File: src/rtl/alu_seq_pkg.sv
// Shared constants for the ALU operand sequencer: FSM state encoding and defaults.
// No logic; imported by the debouncer and the top level.
// Button-select states mirror the one-hot select driven to the datapath.
package alu_seq_pkg;

  localparam logic [1:0] S_IDLE = 2'd0;
  localparam logic [1:0] S_OP1  = 2'd1;
  localparam logic [1:0] S_OP2  = 2'd2;

  localparam int DW_DEF        = 2;
  localparam int DB_CYCLES_DEF = 4;
  localparam int CNT_W_DEF     = 3;

endpackage

File: src/rtl/btn_debounce.sv
// Synchronises one raw push-button, debounces it and flags accepted rising levels.
// Latency: a stable raw rise shows as a one-cycle 'rise' DB_CYCLES+2 edges later.
// No backpressure; bounces shorter than DB_CYCLES synchronised cycles are dropped.
module btn_debounce
  import alu_seq_pkg::*;
#(
  parameter int DB_CYCLES = DB_CYCLES_DEF,
  parameter int CNT_W     = CNT_W_DEF
) (
  input  logic clk,
  input  logic rst,
  input  logic raw,
  output logic level,
  output logic rise
);

  logic             s1;
  logic             s2;
  logic             level_d;
  logic [CNT_W-1:0] cnt;

  // Two-flop synchroniser, stability counter, debounced level and registered edge detect.
  always_ff @(posedge clk) begin
    if (rst) begin
      s1      <= 1'b0;
      s2      <= 1'b0;
      cnt     <= '0;
      level   <= 1'b0;
      level_d <= 1'b0;
      rise    <= 1'b0;
    end else begin
      s1 <= raw;
      s2 <= s1;
      if (s2 == level) begin
        cnt <= '0;
      end else if (cnt == CNT_W'(DB_CYCLES - 1)) begin
        // s2 has disagreed with the debounced level for DB_CYCLES cycles in a row.
        level <= s2;
        cnt   <= '0;
      end else begin
        cnt <= cnt + CNT_W'(1);
      end
      level_d <= level;
      rise    <= level & ~level_d;
    end
  end

endmodule

File: src/rtl/alu_operand_sequencer.sv
// Front-end for the 2-bit add/sub datapath: debounced op select plus operand capture.
// Latency: stable raw button rise at edge t -> outputs and op_valid at edge t+DB_CYCLES+3.
// No backpressure; outputs hold between accepted presses, op_valid pulses once per press.
module alu_operand_sequencer
  import alu_seq_pkg::*;
#(
  parameter int DW        = DW_DEF,
  parameter int DB_CYCLES = DB_CYCLES_DEF,
  parameter int CNT_W     = CNT_W_DEF
) (
  input  logic          clk,
  input  logic          rst,
  input  logic [DW-1:0] sw_a,
  input  logic [DW-1:0] sw_b,
  input  logic          sw_cin,
  input  logic          btn1_raw,
  input  logic          btn2_raw,
  output logic [DW-1:0] a_out,
  output logic [DW-1:0] b_out,
  output logic          cin_out,
  output logic          btn1_out,
  output logic          btn2_out,
  output logic          op_valid
);

  logic [1:0] state;
  logic       db1;
  logic       db2;
  logic       rise1;
  logic       rise2;
  logic       unused_levels;

  btn_debounce #(.DB_CYCLES(DB_CYCLES), .CNT_W(CNT_W)) u_db1 (
    .clk   (clk),
    .rst   (rst),
    .raw   (btn1_raw),
    .level (db1),
    .rise  (rise1)
  );

  btn_debounce #(.DB_CYCLES(DB_CYCLES), .CNT_W(CNT_W)) u_db2 (
    .clk   (clk),
    .rst   (rst),
    .raw   (btn2_raw),
    .level (db2),
    .rise  (rise2)
  );

  // Only the rising events matter here; the held levels are not needed downstream.
  assign unused_levels = db1 ^ db2;

  // Op-select FSM with operand capture; btn1 wins a same-cycle tie.
  always_ff @(posedge clk) begin
    if (rst) begin
      state    <= S_IDLE;
      a_out    <= '0;
      b_out    <= '0;
      cin_out  <= 1'b0;
      op_valid <= 1'b0;
    end else begin
      op_valid <= 1'b0;
      if (rise1 || rise2) begin
        state    <= rise1 ? S_OP1 : S_OP2;
        a_out    <= sw_a;
        b_out    <= sw_b;
        cin_out  <= sw_cin;
        op_valid <= 1'b1;
      end
    end
  end

  // Decoding straight from the state keeps the select one-hot (or all-zero) by construction.
  assign btn1_out = (state == S_OP1);
  assign btn2_out = (state == S_OP2);

endmodule
File: config.mk
export PLATFORM = asap7
export DESIGN_NAME = alu_operand_sequencer
export DESIGN_NICKNAME = d
export VERILOG_FILES = /design/src/rtl/alu_seq_pkg.sv /design/src/rtl/btn_debounce.sv /design/src/rtl/alu_operand_sequencer.sv
export SDC_FILE = /design/constraint.sdc
export NUM_CORES = 1
export LEC_CHECK = 0
export BUFFER_PORTS_ARGS = -buffer_cell BUFx4_ASAP7_75t_R
export CAP_MARGIN = 20
export CORE_ASPECT_RATIO = 0.7
export CORE_MARGIN = 1.2
export CORE_UTILIZATION = 40
export CORNER = BC
export DETAILED_ROUTE_END_ITERATION = 16
export GPL_TIMING_DRIVEN = 1
export HOLD_SLACK_MARGIN = 3.0
export SYNTH_ARGS = -nofsm -noshare
export SYNTH_HDL_FRONTEND = slang
export SYNTH_HIERARCHICAL = 1
export SYNTH_MINIMUM_KEEP_SIZE = 0
export SYNTH_SLANG_ARGS = --single-unit
File: constraint.sdc
# times in ps, capacitances in fF
create_clock -name clk -period 195 [get_ports clk]
set_input_delay 48.75 -clock clk [delete_from_list [all_inputs] [get_ports clk]]
set_output_delay 48.75 -clock clk [all_outputs]
set_load 10 [all_outputs]
==> results.md, run 1 <==
- Outcome: finished, final reports clean
- Slew headroom: 75.05%
- Core area: 31.23 um^2
- CTS sink cnt: 24
- Commonest non-fill, non-tap cell in the layout: DFFHQNx1
- Crit path DAT: 127 ps
- Post-Syn Area: 13.28 um^2
- Reg power frac: 68.6%
- Vias in the first global route: 690
- Gp weighted congestion: 0.4878
- Gate power share: 5.2%
- Fin Setup TNS: 0 ps
- Crit path max fanout: 3
- Tightest Pin Transition: 79.83 ps
- Max clock buf depth: 2
- WL final: 164 um
- IO Count: 17
- LEAKAGE: 9.587 nW
- DRC errors left: 0
- Post-synthesis sequential area ratio: 52.69%
- Fmax: 5.698 GHz
- Crit start category: register
- Final critical path time including I/O delays and setup: 175.5 ps
- P_int: 0.2147 mW
- Grt M2 use: 8.253%
- Register bit total from synthesis: 24
- CTS Buf Count: 3
- Die Span Y: 7.221 um
- Power per cell area: 17390 mW/mm^2
- Area Growth Syn to Fin: 18.33%
- Nets: 122
- VDD IR max: 3646 uV
- Post-route ant nets: 0
- Clock Latency Late Sink: 34 ps
- Max Cap Viol: 0
- Layout Skew: 2.197 ps
- Pre-antenna DRT Iters: 2
- Count of final max-slew check failures: 0
- # H-tree levels: 1
- Gr ovfl total: 0
- Synth cell types: 19
- Chip Width: 9.287 um
- HPWL after detailed placement: 127.9 um
- FILL cells: 160
- Synth Instances: 95
- DR iter-0 viols: 4
- Diodes inserted: 0
- Vias per cell: 4.883
- Period utilization: 90.01%
- Clk pin slew, worst setup/hold paths: 26 ps
- Switching part of the total: 21.45%
- Grt M3 use: 5.330%
- Root Driver: BUFx2
- Commonest non-fill, non-tap cells in the layout: DFFHQNx1, INVx1, BUFx4
- Hold crit path type: in2reg
- Share of layout cells above drive strength 1: 29.73%
- WL/cell: 1.131 um
- Final setup vio count: 0
- CTS tree: done
- Crit end category: output pin
- Initial Util: 42.53%
- Unrepaired setup endpoints after global routing: no
- Avg Cell Area, Syn: 0.1398 um^2
- Setup bufs post-CTS: 0
- NetSw: 0.05864 mW
- Overall Global Routing Usage: 3.476%
- Die ar.: 67.06 um^2
- Clock share of power: 26.3%
- Via count: 708
- First-pass GRT wire length: 294 um
- Mapped Nets: 104
- Largest net degree at the start of global routing: 14
- Post-CTS Hold Fix Bufs: 0
- Worst Path Required: 146 ps
- YS warnings: 34
- Global-route M4 utilization: 2.413%
- CTS resizes: 0
- Top Usage Layer GRT: M2
- Crit Path Class: reg2out
- Row count: 17
- Fin. Hold Viols: 0
- PortBufs: 16
- Total power: 0.2734 mW
-- final cells by class --
cell class / instances / area, um^2 / area share [%]
inverter: 19 / 0.8602 / 5.473
multi-input combinational: 49 / 5.016 / 31.91
clock buffer: 3 / 0.2187 / 1.391
tap: 34 / 0.9914 / 6.308
sequential: 24 / 6.998 / 44.53
timing repair buffer: 16 / 1.633 / 10.39
-- stage by stage --
stage | instances | utilization [%] | cell area [um^2] | setup slack [ps] | hold slack [ps]
final | 145 | 50.33 | 15.72 | 19.49 | 27.81
after global routing | 145 | 50.33 | 15.72 | 13.96 | 25.46
after floorplan | 95 | - | 13.28 | 70.57 | 32.41
after detailed placement | 142 | 49.63 | 15.50 | 60.52 | 33.14
after global placement | 142 | 49.63 | 15.50 | 61.54 | 33.17
after CTS | 145 | 50.33 | 15.72 | 17.96 | 26.86
-- power groups by stage --
stage                     Clock [mW]  Combinational [mW]  Sequential [mW]
after global routing          0.0801              0.0149            0.188
after detailed placement           0              0.0142            0.195
final                         0.0718              0.0141            0.188
after floorplan                    0             0.00697            0.195
after global placement             0              0.0142            0.195
after CTS                     0.0747              0.0143            0.188
-- state kept, by name, summed over array words and instances, names as in the netlist, 2 cells and up --
signal     flops
u_db1/cnt      3
u_db2/cnt      3
a_out          2
b_out          2
state          2
-- worst paths after layout --
path | from | end | slack [ps] | depth (start not counted)
worst max-delay path | state[1] | btn2_out | 19 | 3
worst min-delay path | sw_a[1] | a_out[1] | 28 | 3
worst max register to register | u_db1/rise | b_out[0] | 71 | 3
worst min register to register | u_db2/s1 | u_db2/s2 | 34 | 1
-- Yosys cell counts --
| master | n | area share (%) |
|---|---|---|
| AND2x2 | 5 | 3.3 |
| BUFx4f | 1 | 0.88 |
| DFFHQNx1 | 24 | 53 |
| AND3x1 | 6 | 4.0 |
| OAI21x1 | 5 | 4.4 |
| OA211x2 | 1 | 0.88 |
| BUFx6f | 2 | 2.2 |
| OR3x1 | 5 | 3.3 |
| XOR2x2 | 2 | 2.4 |
| NOR2x1 | 8 | 5.3 |
| INVx2 | 2 | 0.88 |
| AO21x1 | 2 | 1.3 |
| OA21x2 | 2 | 1.5 |
| OR2x2 | 2 | 1.3 |
| INVx1 | 17 | 5.6 |
| OR4x1 | 2 | 1.5 |
| XOR2x1 | 2 | 2.6 |
| AND4x1 | 2 | 1.5 |
| AOI21x1 | 5 | 4.4 |
-- worst max-delay path, cell delays in order, from the launching register on --
cell and delay, ps:
DFFHQNx1 39, INVx1 11, AND2x2 17, BUFx4 24
-- cells by family after synthesis --
group	count (synthesis)	share of synthesized area, %
AO/OA/AOI/OAI	15	12.51
XOR/XNOR	4	5.049
AND/OR/NAND/NOR	30	20.20
flip-flops	24	52.69
buffers and inverters	22	9.550
-- layer usage --
| metal | wire length (um) | share of wire (%) |
|---|---|---|
| M2 | 80 | 49 |
| M5 | 8 | 4.9 |
| M3 | 64 | 39 |
| M4 | 11 | 6.7 |
| M7 | 0 | 0 |
| M6 | 0 | 0 |
No activity file was read; power rests on OpenSTA's default activity.
==> run 2, diff against run 1 <==
Settings changed: CORE_ASPECT_RATIO 0.7 to 0.8.
==> results.md, run 2 (synthesis gave the netlist of run 1 again) <==
- Worst r2r dst: a_out[1] (was b_out[0])
- Tightest Pin Transition: 79.37 ps (was 79.83 ps)
- Pre-antenna DRT Iters: 2 (unchanged)
- Fmax: 5.688 GHz (was 5.698 GHz)
- R2R Path Start: u_db1/rise (unchanged)
- CTS sink cnt: 24 (unchanged)
- Final cell count without fillers: 147 (was 145)
- Crit path max fanout: 3 (unchanged)
- Commonest non-fill, non-tap cell in the layout: DFFHQNx1 (unchanged)
- Worst Path Required: 146 ps (about the same)
- Commonest non-fill, non-tap cells in the layout: DFFHQNx1, INVx1, BUFx4 (unchanged)
- Crit end category: output pin (unchanged)
- Row count: 18 (was 17)
- # H-tree levels: 1 (unchanged)
- Gp weighted congestion: 0.4768 (was 0.4878)
- Power per cell area: 17390 mW/mm^2 (about the same)
- Period utilization: 90.15% (was 90.01%)
- WL final: 168 um (was 164 um)
- Max clock buf depth: 2 (unchanged)
- Post-route ant nets: 0 (unchanged)
- Final core occ: 50.94% (was 50.33%)
- Buffers and inverters on the worst path: 2 (unchanged)
- Crit-path leading delay family: flip-flops (unchanged)
- HPWL after detailed placement: 129.7 um (was 127.9 um)
- Largest net degree at the start of global routing: 14 (unchanged)
- Crit start category: register (unchanged)
- VDD IR max: 4370 uV (was 3646 uV)
- Crit path DAT: 127 ps (about the same)
- CTS resizes: 0 (unchanged)
- Chip Width: 8.842 um (was 9.287 um)
- Layout Skew: 2.231 ps (was 2.197 ps)
- Final setup vio count: 0 (unchanged)
- DRC errors left: 0 (unchanged)
- Die Span Y: 7.554 um (was 7.221 um)
- CTS tree: done (unchanged)
- Post-CTS Hold Fix Bufs: 0 (unchanged)
- PortBufs: 16 (unchanged)
- Vias per cell: 5.034 (was 4.883)
- Clk pin slew, worst setup/hold paths: 27 ps (was 26 ps)
- Flop2flop setup slack: 72 ps (was 71 ps)
- Gr ovfl total: 0 (unchanged)
- Cells on worst reg2reg path: 3 (unchanged)
- Via count: 740 (was 708)
- IO Count: 17 (unchanged)
- First-pass GRT wire length: 302 um (was 294 um)
- Initial Util: 42.89% (was 42.53%)
- Core area: 30.97 um^2 (was 31.23 um^2)
- Fin. Hold Viols: 0 (unchanged)
- Crit Path Class: reg2out (unchanged)
- Hold path start: sw_a[1] (unchanged)
- Clock Latency Late Sink: 34 ps (about the same)
- Root Driver: BUFx2 (unchanged)
- Share of layout cells above drive strength 1: 29.73% (unchanged)
- CTS Buf Count: 3 (unchanged)
- Max Cap Viol: 0 (unchanged)
- Setup bufs post-CTS: 0 (unchanged)
- Area Growth Syn to Fin: 18.77% (was 18.33%)
- Overall Global Routing Usage: 3.538% (was 3.476%)
- Hold crit path type: in2reg (unchanged)
- Final critical path time including I/O delays and setup: 175.8 ps (was 175.5 ps)
- Worst path slowest cell: DFFHQNx1 (unchanged)
- LEAKAGE: 9.587 nW (unchanged)
- Unrepaired setup endpoints after global routing: no (unchanged)
- Die ar.: 66.79 um^2 (was 67.06 um^2)
- Worst path max stage delay: 39 ps (about the same)
- Fin Setup TNS: 0 ps (unchanged)
- Regs by FF count: u_db1/cnt x3, u_db2/cnt x3 (unchanged)
- Slew headroom: 75.20% (was 75.05%)
- Crit-path cells: INVx1, AND2x2, BUFx4 (unchanged)
- Count of final max-slew check failures: 0 (unchanged)
- Hold Crit Endpoint: a_out[1] (unchanged)
- Hold depth: 3 (unchanged)
- Nets: 122 (unchanged)
- Outcome: finished, final reports clean (unchanged)
- Vias in the first global route: 726 (was 690)
- WL/cell: 1.143 um (was 1.131 um)
- Cell total after placement: 144 (was 142)
- Diodes inserted: 0 (unchanged)
- DR iter-0 viols: 21 (was 4)
## run 2: cell counts in the layout (fill, tap and decap cells not counted)
Identical to the previous run, type by type.
## run 2: final cells by class
type / count / area, um^2
clock buffer: 3 / 0.2187
fill: 176 / 15.19
inverter: 19 / 0.8602
multi-input combinational: 49 / 5.016
sequential: 24 / 6.998
tap: 36 / 1.050
timing repair buffer: 16 / 1.633
## run 2: how the worst max path moves through the flow
stage | endpoint | from | cells past startpoint | slack [ps]
floorplan | btn1_out | state[0] | 1 | 71
global placement | u_db1/cnt[2] | rst | 3 | 61
detailed placement | u_db2/cnt[2] | rst | 3 | 60
CTS | btn2_out | state[1] | 3 | 18
global route | btn2_out | state[1] | 3 | 12
finish | btn2_out | state[1] | 3 | 19
## run 2: where the power goes
part           internal [mW]  leakage, nW  total (mW)  switching [mW]
Clock                 0.0212        0.130      0.0726          0.0515
Combinational        0.00775         5.51      0.0142         0.00640
Sequential             0.186         3.94       0.188         0.00168
Total                  0.215         9.59       0.274          0.0595
## run 2: worst register-to-register path, stage by stage, from the launching register on
cell,delay [ps]
DFFHQNx1,39
INVx1,33
OR3x1,33
AOI21x1,9
## run 2: layer usage
layer	vias up	routed length, um	global-route usage, %
M4	12	11	2.413
M5	0	7	0.9597
M3	28	74	6.065
M1	327	-	-
M6	0	0	0
M7	-	0	0
M2	373	75	8.004
## run 2: metrics by stage
stage | worst slack [ps] | power [mW] | hold WS (ps) | cell area (um^2)
after floorplan | 70.57 | 0.2018 | 32.41 | 13.28
after global placement | 61.02 | 0.2092 | 33.15 | 15.56
after detailed placement | 59.86 | 0.2092 | 33.49 | 15.56
after CTS | 17.94 | 0.2762 | 27.18 | 15.78
after global routing | 11.96 | 0.2830 | 25.19 | 15.78
final | 19.20 | 0.2743 | 27.59 | 15.78
==> run 3, diff against run 2 <==
Settings changed: PLACE_DENSITY set to 0.71.
==> results.md, run 3 (synthesis gave the netlist of run 1 again) <==
- Regs by FF count: u_db1/cnt x3, u_db2/cnt x3 (unchanged)
- Crit end category: output pin (unchanged)
- Cells on worst reg2reg path: 3 (unchanged)
- Initial Util: 42.89% (unchanged)
- Post-CTS Hold Fix Bufs: 0 (unchanged)
- DRT M2 WL: 81 um (was 75 um)
- Chip Width: 8.842 um (unchanged)
- Nets: 122 (unchanged)
- Top Metal Used: M5 (unchanged)
- Buffers and inverters on the worst path: 2 (unchanged)
- Pre-antenna DRT Iters: 2 (unchanged)
- Die ar.: 66.79 um^2 (unchanged)
- Overall Global Routing Usage: 3.431% (was 3.538%)
- Die Span Y: 7.554 um (unchanged)
- First-pass GRT wire length: 292 um (was 302 um)
- Crit Path Class: reg2out (unchanged)
- Clock Latency Late Sink: 35 ps (was 34 ps)
- Share of layout cells above drive strength 1: 30.36% (was 29.73%)
- WL final: 168 um (unchanged)
- Via count: 739 (was 740)
- Core area: 30.97 um^2 (unchanged)
- Finished Cell Area: 15.89 um^2 (was 15.78 um^2)
- Hold crit path type: in2reg (unchanged)
- Outcome: finished, final reports clean (unchanged)
- VDD IR max: 3548 uV (was 4370 uV)
- Crit path max fanout: 3 (unchanged)
- Final critical path time including I/O delays and setup: 176.6 ps (was 175.8 ps)
- Layout Skew: 2.436 ps (was 2.231 ps)
- LEAKAGE: 9.674 nW (was 9.587 nW)
- M4 WL: 14 um (was 11 um)
- Placed Area: 15.56 um^2 (unchanged)
- Tightest Pin Transition: 80.51 ps (was 79.37 ps)
- DRC errors left: 0 (unchanged)
- Power per cell area: 18270 mW/mm^2 (was 17390 mW/mm^2)
- Total power: 0.2903 mW (was 0.2743 mW)
- WL/cell: 1.135 um (was 1.143 um)
- Commonest non-fill, non-tap cells in the layout: DFFHQNx1, INVx1, BUFx4 (unchanged)
- FILL cells: 165 (was 176)
- Area Growth Syn to Fin: 19.65% (was 18.77%)
- CTS resizes: 0 (unchanged)
- Vias in the first global route: 700 (was 726)
- Crit start category: register (unchanged)
- Clk pin slew, worst setup/hold paths: 28 ps (was 27 ps)
- Cell total after placement: 144 (unchanged)
- Post-route ant nets: 0 (unchanged)
- Slew headroom: 74.84% (was 75.20%)
- Root Driver: BUFx2 (unchanged)
- Unrepaired setup endpoints after global routing: no (unchanged)
- Final core occ: 51.32% (was 50.94%)
- Post-place setup slack: 60.33 ps (was 59.86 ps)
- Diodes inserted: 0 (unchanged)
- Largest net degree at the start of global routing: 14 (unchanged)
- Fin Setup TNS: 0 ps (unchanged)
- Worst path max stage delay: 39 ps (about the same)
- Setup bufs post-CTS: 0 (unchanged)
- Hold path start: sw_a[1] (unchanged)
- Wire length on M3: 66 um (was 74 um)
- R2R Path Start: u_db1/rise (unchanged)
- Commonest non-fill, non-tap cell in the layout: DFFHQNx1 (unchanged)
- Flop2flop setup slack: 73 ps (was 72 ps)
- Worst Path Required: 146 ps (about the same)
- CTS sink cnt: 24 (unchanged)
- Gp weighted congestion: 0.4844 (was 0.4768)
- CTS Buf Count: 3 (unchanged)
- Count of final max-slew check failures: 0 (unchanged)
- CTS tree: done (unchanged)
- Crit-path leading delay family: flip-flops (unchanged)
- Hold Crit Endpoint: a_out[1] (unchanged)
- Row count: 18 (unchanged)
- Worst r2r dst: b_out[0] (was a_out[1])
- Period utilization: 90.59% (was 90.15%)
- Vias per cell: 4.993 (was 5.034)
- Fin. Hold Viols: 0 (unchanged)
- Crit-path cells: INVx1, AND2x2, BUFx4 (unchanged)
- Setup ws final: 18.35 ps (was 19.20 ps)
- HPWL after detailed placement: 126.4 um (was 129.7 um)
- Final setup vio count: 0 (unchanged)
- Worst hold margin: 26.77 ps (was 27.59 ps)
- Hold depth: 3 (unchanged)
- PortBufs: 16 (unchanged)
- Fmax: 5.661 GHz (was 5.688 GHz)
- DR iter-0 viols: 17 (was 21)
- Gr ovfl total: 0 (unchanged)
- Crit path DAT: 128 ps (was 127 ps)
- Max clock buf depth: 2 (unchanged)
- Worst path slowest cell: DFFHQNx1 (unchanged)
- # H-tree levels: 1 (unchanged)
- Final cell count without fillers: 148 (was 147)
- Max Cap Viol: 0 (unchanged)
- IO Count: 17 (unchanged)
[run 3: changes by cell type in the layout (fill, tap and decap cells not counted), sizes merged]
| cell | before | now |
|---|---|---|
| BUF | 19 | 20 |
[run 3: area by class of cell]
class	instances	area, um^2	area share, %
repair buffers	16	1.633	10.28
well taps	36	1.050	6.606
flip-flops and latches	24	6.998	44.04
multi-input cells	49	5.016	31.56
clock buffers	4	0.3353	2.110
inverters	19	0.8602	5.413
[run 3: worst max-delay path by stage]
stage | start | endpoint | slack, ps | depth (start not counted)
6_report | state[1] | btn2_out | 18 | 3
5_1_grt | state[1] | btn2_out | 13 | 3
4_1_cts | state[1] | btn2_out | 17 | 3
3_5_place_dp | rst | u_db1/cnt[2] | 60 | 3
3_3_place_gp | state[1] | btn2_out | 62 | 3
2_1_floorplan | state[0] | btn1_out | 71 | 1
[run 3: tightest hold or removal path: stages]
cell and delay [ps]:
BUFx4 16, OAI21x1 5, AOI21x1 6
[run 3: metal layers]
metal  vias to the layer above  track usage, %
M1                         327               -
M2                         369           8.182
M3                          36           5.407
M4                           7           2.166
M5                           0           1.280
M6                           0               0
M7                           -               0
[run 3: where the power goes]
part | leakage, nW | switching, mW | internal (mW)
combinational | 5.51 | 0.00626 | 0.00774
clock | 0.217 | 0.0553 | 0.0334
sequential | 3.94 | 0.00169 | 0.186
